--- config.mk ---
export PLATFORM = asap7
export DESIGN_NAME = trigger_conditioner_flat
export DESIGN_NICKNAME = d
export VERILOG_FILES = /design/src/rtl/trigger_conditioner_if.sv /design/src/rtl/trigger_conditioner.sv /design/src/flat_wrapper.sv
export SDC_FILE = /design/constraint.sdc
export NUM_CORES = 1
export LEC_CHECK = 0
export BUFFER_PORTS_ARGS = -buffer_cell BUFx2_ASAP7_75t_R
export CORE_UTILIZATION = 30
export CORNER = TC
export DETAILED_ROUTE_END_ITERATION = 8
export PLACE_DENSITY_LB_ADDON = 0.12
export SETUP_SLACK_MARGIN = 2.0
export SYNTH_ARGS = -nofsm -noshare
export SYNTH_HDL_FRONTEND = slang
export SYNTH_SLANG_ARGS = --single-unit
--- constraint.sdc ---
# times in ps, capacitances in fF
create_clock -name clk -period 470 [get_ports clk]
set_input_delay 94 -clock clk [delete_from_list [all_inputs] [get_ports clk]]
set_output_delay 94 -clock clk [all_outputs]
set_load 3 [all_outputs]
--- src/rtl/trigger_conditioner_if.sv ---
// Button-side signal bundle for the trigger conditioner: raw push-button levels in,
// debounced levels and one-cycle press pulses out.
`timescale 1ns/1ps
interface trigger_conditioner_if;
  logic btn_start_raw;
  logic btn_user_raw;
  logic start_trigger;
  logic user_trigger;
  logic start_level;
  logic user_level;

  modport master (
    output btn_start_raw,
    output btn_user_raw,
    input  start_trigger,
    input  user_trigger,
    input  start_level,
    input  user_level
  );

  modport slave (
    input  btn_start_raw,
    input  btn_user_raw,
    output start_trigger,
    output user_trigger,
    output start_level,
    output user_level
  );
endinterface

--- src/rtl/trigger_conditioner.sv ---
// Two independent button channels: synchronizer chain, stability-counter debounce,
// and a one-cycle pulse on each debounced 0->1 transition.
`timescale 1ns/1ps
module trigger_conditioner #(
  parameter int DEBOUNCE_CYCLES = 500,
  parameter int SYNC_STAGES     = 2,
  parameter int CNT_W           = 16
) (
  input logic                  clk,
  input logic                  rst,
  trigger_conditioner_if.slave bus
);

  localparam logic [CNT_W-1:0] CNT_LAST = CNT_W'(DEBOUNCE_CYCLES - 1);
  localparam int               CH_START = 0;
  localparam int               CH_USER  = 1;

  logic [1:0]                  raw;
  logic [1:0][SYNC_STAGES-1:0] sync_q;
  logic [1:0][CNT_W-1:0]       cnt_q;
  logic [1:0]                  level_q;
  logic [1:0]                  trig_q;

  assign raw[CH_START] = bus.btn_start_raw;
  assign raw[CH_USER]  = bus.btn_user_raw;

  // Level only flips after s has disagreed with it for DEBOUNCE_CYCLES straight edges;
  // the pulse fires on that same edge when the new level is 1.
  always_ff @(posedge clk) begin
    if (rst) begin
      sync_q  <= '0;
      cnt_q   <= '0;
      level_q <= '0;
      trig_q  <= '0;
    end else begin
      for (int ch = 0; ch < 2; ch++) begin
        sync_q[ch] <= {sync_q[ch][SYNC_STAGES-2:0], raw[ch]};
        trig_q[ch] <= 1'b0;
        if (sync_q[ch][SYNC_STAGES-1] == level_q[ch]) begin
          cnt_q[ch] <= '0;
        end else if (cnt_q[ch] == CNT_LAST) begin
          level_q[ch] <= sync_q[ch][SYNC_STAGES-1];
          trig_q[ch]  <= sync_q[ch][SYNC_STAGES-1];
          cnt_q[ch]   <= '0;
        end else begin
          cnt_q[ch] <= cnt_q[ch] + 1'b1;
        end
      end
    end
  end

  assign bus.start_trigger = trig_q[CH_START];
  assign bus.user_trigger  = trig_q[CH_USER];
  assign bus.start_level   = level_q[CH_START];
  assign bus.user_level    = level_q[CH_USER];

endmodule

--- src/flat_wrapper.sv ---
// flat-port wrapper written by rule: the top's interface ports become plain ports
module trigger_conditioner_flat 
#(
  parameter int DEBOUNCE_CYCLES = 500,
  parameter int SYNC_STAGES     = 2,
  parameter int CNT_W           = 16
)
  (clk, rst, bus_btn_start_raw, bus_btn_user_raw, bus_start_trigger, bus_user_trigger, bus_start_level, bus_user_level);
  trigger_conditioner_if bus_i ();
  input logic clk;
  input logic rst;
  input wire logic [$bits(bus_i.btn_start_raw)-1:0] bus_btn_start_raw;
  input wire logic [$bits(bus_i.btn_user_raw)-1:0] bus_btn_user_raw;
  output wire logic [$bits(bus_i.start_trigger)-1:0] bus_start_trigger;
  output wire logic [$bits(bus_i.user_trigger)-1:0] bus_user_trigger;
  output wire logic [$bits(bus_i.start_level)-1:0] bus_start_level;
  output wire logic [$bits(bus_i.user_level)-1:0] bus_user_level;
  assign bus_i.btn_start_raw = bus_btn_start_raw;
  assign bus_i.btn_user_raw = bus_btn_user_raw;
  assign bus_start_trigger = bus_i.start_trigger;
  assign bus_user_trigger = bus_i.user_trigger;
  assign bus_start_level = bus_i.start_level;
  assign bus_user_level = bus_i.user_level;
  trigger_conditioner #(.DEBOUNCE_CYCLES(DEBOUNCE_CYCLES), .SYNC_STAGES(SYNC_STAGES), .CNT_W(CNT_W)) u_core (.clk(clk), .rst(rst), .bus(bus_i));
endmodule
==> results of run 1 <==
[power by group through the flow]
stage | Sequential, mW | Clock, mW | Combinational (mW)
after floorplan | 0.105 | 0 | 0.00209
after global placement | 0.105 | 0 | 0.00267
after detailed placement | 0.105 | 0 | 0.00273
after CTS | 0.101 | 0.0464 | 0.00275
after global routing | 0.101 | 0.0494 | 0.00286
final | 0.101 | 0.0453 | 0.00270
[state kept, by name (all words and copies together) (netlist names)]
signal / flops
u_core.trig_q: 2
u_core.level_q: 2
u_core.cnt_q: 32
u_core.sync_q: 4
[layout by cell type, fill, tap and decap left out]
| cell | instances |
|---|---|
| BUFx2 | 12 |
| OR2x2 | 2 |
| AOI21x1 | 1 |
| OR3x1 | 14 |
| INVx1 | 9 |
| AND4x1 | 3 |
| AND2x2 | 11 |
| INVx3 | 2 |
| OR5x1 | 5 |
| OAI21x1 | 12 |
| NAND2x1 | 17 |
| XOR2x2 | 9 |
| AND3x1 | 19 |
| OR4x1 | 12 |
| DFFHQNx1 | 40 |
| NOR2x1 | 3 |
| OA211x2 | 7 |
[per-layer routing]
metal,GRT usage,part of all wire,up-vias
M1,-,-,614
M2,0.0925,0.47,781
M3,0.0680,0.44,47
M4,0.0162,0.066,5
M5,0.0123,0.017,0
M6,0,0,0
M7,0,0,-
[cell families (layout without fill, tap and decap cells)]
kind of cell              count (synthesis)  count (layout)  synth area share
buffers and inverters                    14              23            0.0344
xor gates and xnor gates                  9               9            0.0597
AOI/OAI and AO/OA                        20              20            0.0966
DFF                                      40              40             0.483
and+or+nand+nor                          86              86             0.326
[cell type report]
class	instances	area, um2
repair buffers	7	0.510
fillers	368	50.4
multi-input cells	115	11.7
clock inverters	2	0.146
clock buffers	5	0.365
flip-flops and latches	40	11.7
well taps	64	1.87
inverters	9	0.394
[path summary, 6_finish.rpt]
kind | to | slack [ps]
setup / recovery | u_core.cnt_q[14]$_SDFF_PP0_ | 152
hold / removal | u_core.sync_q[3]$_SDFF_PP0_ | 48
setup reg to reg | u_core.cnt_q[14]$_SDFF_PP0_ | 152
hold reg to reg | u_core.sync_q[3]$_SDFF_PP0_ | 48
[through the flow]
step           instances  cell area, um2  total power, mW  utilization
6_report             242            26.6            0.149        0.346
5_1_grt              242            26.6            0.153        0.346
4_1_cts              242            26.6            0.150        0.346
3_5_place_dp         235            26.1            0.108        0.339
3_3_place_gp         235            26.1            0.108        0.339
2_1_floorplan        169            24.2            0.107            -
[worst max-delay path, stage by stage, from the launching register on]
cell      delay, ps
DFFHQNx1         75
OR4x1            61
OR5x1            64
OA211x2          58
OA211x2          52
==> flow_results.org, run 1 <==
** Outcome
- Outcome :: finished, final reports clean

** Drt
- In this run, the number of DRC markers left after iteration 0 of detailed routing was 37.
- Routed length on M4 :: 23 um
- For this block, wires on M2 add up to 163 um.
- After detailed routing, the number of remaining DRC violations is 0.
- Vias per cell :: 5.98
- The first TritonRoute pass finished after 3 iterations.
- Total wire length after detailed routing :: 348 um
- After detailed routing, the M3 layer carries 154 um of wire.
- The detail route stage leaves a number of antenna-violating nets equal to 0.
- Dividing the detail-routed wire length by the instance count gives 1.44 um.
- Count of vias placed by the detailed router :: 1,447

** Power
- VDD sags by at most 1.40 mV.
- In this run the static leakage power is 22.4 nW.
- The share of total power dissipated in combinational logic is 0.018.
- Power share of the clock group :: 0.304
- Of the total power, the share spent switching nets is 0.232.
- Internal power :: 114 uW
- Dividing total power by cell area gives a power density of 5590 nW/um2.
- Switching power of the nets :: 34.5 uW
- Fraction of power consumed by sequential logic :: 0.678

** Min path
- The tightest min-delay check is of the reg -> reg type.
- In this run the most critical hold path is launched from u_core.sync_q[2]$_SDFF_PP0_.
- Hold-critical path depth :: 1

** Job
- Max-cap violations in this run came to 0.

** Setup path
- Start of the worst register-to-register path :: u_core.cnt_q[4]$_SDFF_PP0_
- For the worst flop-to-flop path, the logic depth is 4.
- STA classifies the critical path endpoint as a flop.
- Maximum fanout count along the critical path :: 16
- Kind of critical path :: reg -> reg
- The most critical setup path has its startpoint at u_core.cnt_q[4]$_SDFF_PP0_.
- Critical path required time :: 520 ps
- Startpoint type of the worst setup path :: flop
- Arrival time of the worst setup path :: 368 ps

** Clocking
- Cell at the root of the clock tree :: BUFx2
- TritonCTS created 5 clock buffers.
- Post-CTS setup buffer count :: 0
- Clock transition time at the flip-flop clock pins of the worst setup and hold paths :: 39 ps
- Clock latency on the worst-skew pair, taken at its later pin, is 54 ps.
- H-tree Lvls :: 2
- Buffers inserted to repair hold after CTS numbered 0.
- TritonCTS built the clock tree.
- Once the clock tree was built, the resizer swapped 0 gates to a different size.
- Worst-case clock buffer depth :: 2
- CTS saw 40 sinks.

** Finish
- For this run, the post-layout net count is 182.
- The repair_antennas step left the layout with diodes totalling 0.
- Relative to the synthesized area, the layout overhead comes to 10.1%.
- Fraction of layout instances using a drive strength above 1 :: 0.242

** Yosys
- Seq/Total Area, Yosys :: 0.483
- The most common cell in the synthesized netlist is DFFHQNx1.
- Count of synthesis-stage warnings from yosys :: 1
- Synthesis produced a netlist with a net count of 173.
- For this run, asynchronously set or reset flops after synthesis account for 0.
- By area the synthesized netlist is led by DFFHQNx1 48%, AND3x1 6.9%, NAND2x1 6.2%.
- Mean instance size in the synthesized netlist :: 0.143 um2
- Cell area after technology mapping :: 24.2 um2
- The share of synthesized area in the top cell type comes to 0.483.
- Synthesized instance count :: 169
- Most frequent cells after synthesis :: 40 x DFFHQNx1, 19 x AND3x1, 17 x NAND2x1
- The netlist uses 17 different library cells.
- #FFs+latches synth :: 40
- DFFHQNx1 takes more of the synthesized area than any other cell.
- Dominant register cell in the synthesized netlist :: DFFHQNx1

** Placement
- Place WS :: 163 ps
- Weighted congestion at the end of routability-driven global placement :: 0.516
- DP HPWL :: 257 um
- Total of buffers placed on input and output ports :: 7

** Floorplan
- Height of the chip :: 11.0 um
- For this configuration, the core starts out at a cell density of 0.314.
- Number of placed I/O pins :: 8
- Floorplan row count :: 32
- The die covers 120 um2.
- Die boundary width :: 11.0 um
- The core region is 77.0 um2.

** Timing
- The tightest hold path in the finished design has a slack of 47.8 ps.
- Of the available clock period, the critical path in the final layout requires 0.676.
- Hold violation total from the final report :: 0
- Final min period :: 318 ps
- Relative slew margins :: 0.730
- Count of endpoints failing setup in the final report :: 0
- Final sum of negative setup slack :: 0 ps
- Worst Max-Slew Pin Slew :: 86.3 ps
- The clock arrives with 6.32 ps of skew.
- Unrepaired setup endpoints after global routing :: no
- For this run, the top clock speed supported by timing is 3.15 GHz.
- Setup slack closes at 152 ps.
- The count of pins over their slew limit was 0.

** Global route
- For this run, the total global-route usage over all layers was measured as 0.0385.
- Number of global-route vias before repair :: 1,441
- The first global-routing pass estimated 618 um of wire.
- After global routing the overflow that remains totals 0.
- Entering global routing, the biggest net connects 17 pins.
Note: power is estimated with default switching activity, not from simulation.
==> inputs of run 2 (changes only) <==
Clock period 470 ps to 260 ps, I/O delays scaled along.
==> run 2 against run 1 <==
Against the previous run: sequential power rose by 80%; power rose by 88%; fmax rose by 26%; count of clock-buffer cells in the layout rose by 3; die area did not move; routed wire length rose by 20%; first-iteration DRC count rose by 2.7%; combinational power rose by 140%; critical endpoint is now u_core.cnt_q[7]$_SDFF_PP0_; largest cell class is now multi-input combinational cells.
==> flow_results.org, run 2 (same netlist as run 1, synthesis figures left out) <==
** Outcome
- Outcome :: finished, final reports clean

** Setup path
- STA puts the critical path data required time at 306 ps.
- At the worst endpoint, the arrival time is 297 ps.
- For this run, the slowest stage of the critical path takes 67 ps.
- Walking the worst path, the cells encountered are OR4x1 -> BUFx3 -> OR4x1 -> NAND2x1 -> OA211x2.
- The critical path is of the reg -> reg type.
- Setup slack on the worst reg-to-reg path comes out at 9 ps.
- Among all stages on the critical path, the largest delay is contributed by DFFHQNx1.
- Startpoint type of the worst setup path :: flop
- Critical path endpoint category :: flop
- Along the worst path, the maximum fanout reaches 6.
- CP most frequent cell :: OR4x1

** Finish
- Register ranked first by flip-flop count :: u_core.cnt_q
- Fin util :: 0.380
- ANT cells :: 0
- Most common library cell in the layout ignoring fill and taps :: DFFHQNx1
- Of the cells placed in the final design, the portion with a size suffix greater than 1 is 0.353.
- Area growth, synth to finish :: 21.2%
- The largest registers in the layout are u_core.cnt_q x32, u_core.sync_q x4.
- After the last flow step, the layout net total stands at 210.
- The register with the most flip-flops in the layout has 32 of them.
- The library cells used most frequently in the layout, excluding fill and tap cells, are 40 x DFFHQNx1, 26 x BUFx3, 19 x AND3x1.

** Global route
- The first global-routing pass estimated 672 um of wire.
- Aggregate global-route resource usage :: 0.0431
- The number of global-route vias before repair is 1,512.
- Entering global routing, the biggest net connects 14 pins.
- Gr ovfl total :: 0

** Timing
- Final count of pins violating max slew :: 0
- Setup repair after global routing left no endpoint under its margin.
- Peak clock frequency supported by timing :: 3.98 GHz
- The count of final hold-check violations is 0.
- After layout, the minimum clock period comes to 251 ps.
- The clock arrives with 4.28 ps of skew.
- Final worst path period share :: 0.967
- Count of endpoints failing setup in the final report :: 0
- At the pin with the least slew margin, the transition time is 57.5 ps.
- Relative slew margins :: 0.820
- Min setup slack post-route :: 8.66 ps

** Clocking
- After clock tree synthesis, the clock-pin slew on the worst setup and hold paths is 35 ps.
- The tree is rooted in a BUFx2.
- Hold buffer count at CTS :: 0
- Num CTS Buffers :: 5
- TritonCTS clock tree :: done
- At the later pin of the worst-skew pair, clock insertion delay measures 54 ps.
- Clock tree synthesis found a total of 40 sinks.
- The H-tree was split into 2 levels.
- Worst-case clock buffer depth :: 2

** Drt
- Detailed-route wire length per cell :: 1.54 um
- Number of iterations in the first detailed-routing pass :: 4
- Detailed-routed wire length on M3 :: 198 um
- Vias per cell :: 5.86
- Total wire length after detailed routing :: 418 um
- M2 wire length :: 185 um
- Count of vias placed by the detailed router :: 1,588
- Topmost layer with routed signal wires :: M5
- DRC violation total after the first TritonRoute iteration :: 38
- In the detailed route, the total length drawn on M4 is 27 um.
- In the routed design, unresolved DRC markers number 0.
- The detail route stage leaves a number of antenna-violating nets equal to 0.

** Placement
- DP HPWL :: 304 um
- During placement, the flow inserted port buffers numbering 7.
- The congestion estimate from routability-driven global placement came to 0.525.
- Before CTS, the worst setup slack after placement is 2.15 ps.

** Power
- After layout, the design draws a total of 280 uW.
- Summed over all cells, the static leakage comes to 28.5 nW.
- Power spread over the standard cell area amounts to 9580 nW/um2.
- Largest voltage drop on the vdd net :: 1.87 mV

** Floorplan
- Core Footprint :: 77.0 um2
- Die outline area :: 120 um2
- Floorplan row count :: 32
- The die is 11.0 um wide.
- 8 I/O pins were placed.
- For this configuration, the core starts out at a cell density of 0.314.
- Measured along the y axis, the die boundary spans 11.0 um.

** Min path
- Tightest Hold Check Type :: in -> reg

** Job
- Max-capacitance violation count :: 0
-- run 2: path summary, 6_finish.rpt --
| check | start | to | cells after the start |
|---|---|---|---|
| setup / recovery | u_core.cnt_q[2]$_SDFF_PP0_ | u_core.cnt_q[7]$_SDFF_PP0_ | 5 |
| hold / removal | rst | u_core.level_q[0]$_SDFFE_PP0P_ | 2 |
| setup reg to reg | u_core.cnt_q[2]$_SDFF_PP0_ | u_core.cnt_q[7]$_SDFF_PP0_ | 5 |
| hold reg to reg | u_core.sync_q[0]$_SDFF_PP0_ | u_core.sync_q[1]$_SDFF_PP0_ | 1 |
-- run 2: what timing repair did --
| action | in CTS | in global routing |
|---|---|---|
| hold endpoints to repair | 0 | 0 |
| resized for setup | 0 | 1 |
| setup endpoints to repair | 0 | 7 |
| setup buffers | 0 | 1 |
-- run 2: through the flow --
step	TNS (ps)	area [um2]	instances	hold WS (ps)
final	0	29.3	271	9.00
after global routing	0	29.3	271	4.94
after global placement	0	28.4	261	50.1
after CTS	0	29.1	269	7.87
after detailed placement	0	28.4	261	50.3
after floorplan	-118	24.2	169	46.7
-- run 2: layer usage --
metal  GRT usage  vias to the layer above
M2        0.0925                      858
M7             0                        -
M1             -                      674
M3        0.0863                       49
M5        0.0123                        0
M6             0                        0
M4        0.0182                        7
-- run 2: layout make-up --
class	instances	area (um2)
flip-flops and latches	40	11.7
clock buffers	8	0.627
fillers	385	47.7
repair buffers	34	2.93
multi-input cells	116	11.8
inverters	9	0.394
well taps	64	1.87
-- run 2: critical path, delay by kind of cell, from the launching register on --
kind | cells | cell delay [ps]
compound gates | 1 | 27
buf+inv | 1 | 34
flops | 1 | 67
simple gates | 3 | 115
-- run 2: power breakdown --
group / total, mW / switching (mW) / internal (mW)
logic: 0.00653 / 0.00329 / 0.00322
clock network: 0.0919 / 0.0579 / 0.0340
registers: 0.182 / 0.000660 / 0.181
total: 0.280 / 0.0618 / 0.219
==> inputs of run 3 (changes only) <==
Settings changed: REMOVE_ABC_BUFFERS set to 1.
==> run 3 against run 2 <==
Against the previous run: count of clock-buffer cells in the layout down 1; sequential share of layout area is 0.30 points lower; sequential cell count stayed put; highest routed layer unchanged; cell count is 0.37% higher; clock skew grew 0.76 ps; clock power increased by 9.9%; core utilization increased by 0.28 points.
==> flow_results.org, run 3 (same netlist as run 1, synthesis figures left out) <==
** Placement
- Total of buffers placed on input and output ports :: 7
- DP HPWL :: 290 um
- Once placement completed, the tool counted placed cells totaling 260.
- The congestion estimate from routability-driven global placement came to 0.525.

** Finish
- The register with the most flip-flops in the layout has 32 of them.
- Fraction of layout instances using a drive strength above 1 :: 0.351
- Largest registers in the final layout :: u_core.cnt_q x32, u_core.sync_q x4
- Commonest cells after routing, fill and taps aside :: 40 x DFFHQNx1, 26 x BUFx3, 19 x AND3x1
- Counting flops per register, the top entry is u_core.cnt_q.
- ANT cells :: 0
- For this run, the post-layout net count is 211.
- From synthesis to final layout, the design area changed by 22.1%.
- For this run, the share of the core covered by cells in the final layout is 0.383.
- The finished layout holds 272 standard cells, fillers aside.
- Most common library cell in the layout ignoring fill and taps :: DFFHQNx1

** Timing
- In the finished design, the share of the clock period the worst path needs comes to 0.969.
- Setup repair after global routing could not meet its margin everywhere.
- Maximum clock skew at final layout :: 5.04 ps
- Worst Max-Slew Pin Slew :: 64.3 ps
- Setup violations remaining at the end of the flow were counted as 0.
- Hold violation total from the final report :: 0
- The worst pin sits at a relative slew slack of 0.799.
- Final min period :: 252 ps
- The count of pins over their slew limit came to 0.
- For this run, the top clock speed supported by timing is 3.97 GHz.
- Final hold analysis gives a worst-case slack of 7.33 ps.

** Global route
- The first global-routing pass estimated 670 um of wire.
- Aggregate global-route resource usage :: 0.0422
- Maximum number of pins on one net before global-route repair :: 13
- Gr ovfl total :: 0
- Number of global-route vias before repair :: 1,548

** Floorplan
- Die boundary width :: 11.0 um
- For this configuration, the core starts out at a cell density of 0.314.
- The floorplan step defined a die boundary enclosing 120 um2.
- 8 I/O pins were placed.
- Floorplan row count :: 32
- Measured along the y axis, the die boundary spans 11.0 um.
- Core Footprint :: 77.0 um2

** Drt
- Total wire length after detailed routing :: 399 um
- The first routing iteration left 52 violations.
- The routed layout has 1,631 vias.
- Detailed-route wire length per cell :: 1.47 um
- Number of remaining DRC errors :: 0
- Before antenna repair, the detailed router went through 3 iterations.
- Using the TritonRoute via totals, the vias-per-cell ratio works out to 6.00.
- The count of nets left with antenna violations once routing finished came out at 0.

** Min path
- The worst hold path belongs to the class in -> reg.

** Power
- Summed over all cells, the static leakage comes to 28.9 nW.
- Power comes to 290 uW.
- VDD sags by at most 1.73 mV.
- In this run the power density over the cells is 9830 nW/um2.

** Clocking
- TritonCTS built the clock tree.
- Clock transition time at the flip-flop clock pins of the worst setup and hold paths :: 39 ps
- The longest clock path from root to sink contains 2 buffers.
- The H-tree was split into 2 levels.
- Counting the buffers created by CTS gives 5.
- Hold buffer count at CTS :: 0
- The clock drives 40 sinks.
- Insertion delay of the later-clocked pin in the worst-skew pair :: 54 ps
- Cell at the root of the clock tree :: BUFx2

** Setup path
- End of the worst register-to-register path :: u_core.cnt_q[7]$_SDFF_PP0_
- The number of buffers and inverters on the critical path is 1.
- Maximum fanout count along the critical path :: 6
- Critical path required time :: 303 ps
- The startpoint identified for the worst register-to-register timing path is u_core.cnt_q[0]$_SDFF_PP0_.
- Critical-path cell list :: OR4x1 -> BUFx3 -> OR4x1 -> NAND2x1 -> OA211x2
- Worst Reg2Reg Path Length in Cells :: 5
- Total number of cells along the worst setup path :: 5
- STA classifies the critical path endpoint as a flop.
- Kind of critical path :: reg -> reg
- The critical path ends at u_core.cnt_q[7]$_SDFF_PP0_.
- Critical path's top delay family :: simple AND/OR/NAND/NOR gates
- On the worst path, the slowest cell contributes a delay of 64 ps.
- Register-to-Register Setup Slack :: 8 ps
- Startpoint type of the worst setup path :: flop
- Arrival time of the worst setup path :: 295 ps
- The cell that appears most often on the critical path is OR4x1.
- Worst setup startpoint :: u_core.cnt_q[0]$_SDFF_PP0_
- Slowest cell on crit path :: DFFHQNx1

** Outcome
- The run finished with clean final reports.

** Job
- Across the run, the number of max-cap violations was 0.
==> run 3: cell count changes in the layout (fill, tap and decap cells not counted) <==
cell,before,now
BUFx10,0,1
BUFx2,14,13
BUFx4f,1,0
BUFx6f,1,2
INVx3,0,1
OR3x1,13,14
OR3x2,1,0
==> run 3: worst min-delay path by stage <==
| stage | start | to | depth (start not counted) |
|---|---|---|---|
| floorplan | rst | u_core.level_q[0]$_SDFFE_PP0P_ | 1 |
| global placement | u_core.sync_q[2]$_SDFF_PP0_ | u_core.sync_q[3]$_SDFF_PP0_ | 1 |
| detailed placement | u_core.sync_q[0]$_SDFF_PP0_ | u_core.sync_q[1]$_SDFF_PP0_ | 1 |
| CTS | rst | u_core.level_q[0]$_SDFFE_PP0P_ | 2 |
| global route | rst | u_core.level_q[0]$_SDFFE_PP0P_ | 2 |
| finish | rst | u_core.level_q[0]$_SDFFE_PP0P_ | 2 |
==> run 3: through the flow <==
stage	TNS [ps]	cell area, um2	worst slack (ps)
after detailed placement	0	28.3	3.14
after CTS	0	29.2	4.02
after floorplan	-132	23.7	-27.4
after global placement	0	28.3	7.71
after global routing	0	29.5	0.146
final	0	29.5	7.96
==> run 3: routing by layer <==
layer	vias up	track usage	wire length [um]
M6	0	0	0
M2	895	0.0964	180
M1	676	-	-
M5	0	0.0134	6
M7	-	0	0
M3	54	0.0802	186
M4	6	0.0155	26
==> run 3: report_power, final <==
group	switching, mW	internal (mW)
logic	0.00335	0.00362
registers	0.000698	0.181
clock network	0.0600	0.0410
total	0.0641	0.226
==> run 3: layout make-up <==
type                    count  area, um2
clock buffers               7      0.642
clock inverters             1     0.0729
fillers                   366       47.5
inverters                   9      0.394
multi-input cells         116       11.8
flip-flops and latches     40       11.7
well taps                  64       1.87
repair buffers             35       3.08
==> run 3: worst reg2reg max path, stage by stage (launching register included) <==
cell and delay (ps):
DFFHQNx1 64, OR4x1 58, BUFx3 34, OR4x1 45, NAND2x1 13, OA211x2 27
==> run 3: timing repair <==
action                                  in CTS  in global routing
pin swaps                                    0                  1
cloned                                       0                  1
setup buffers                                1                  2
resized for setup                            0                  0
endpoints found under the setup margin       6                  8
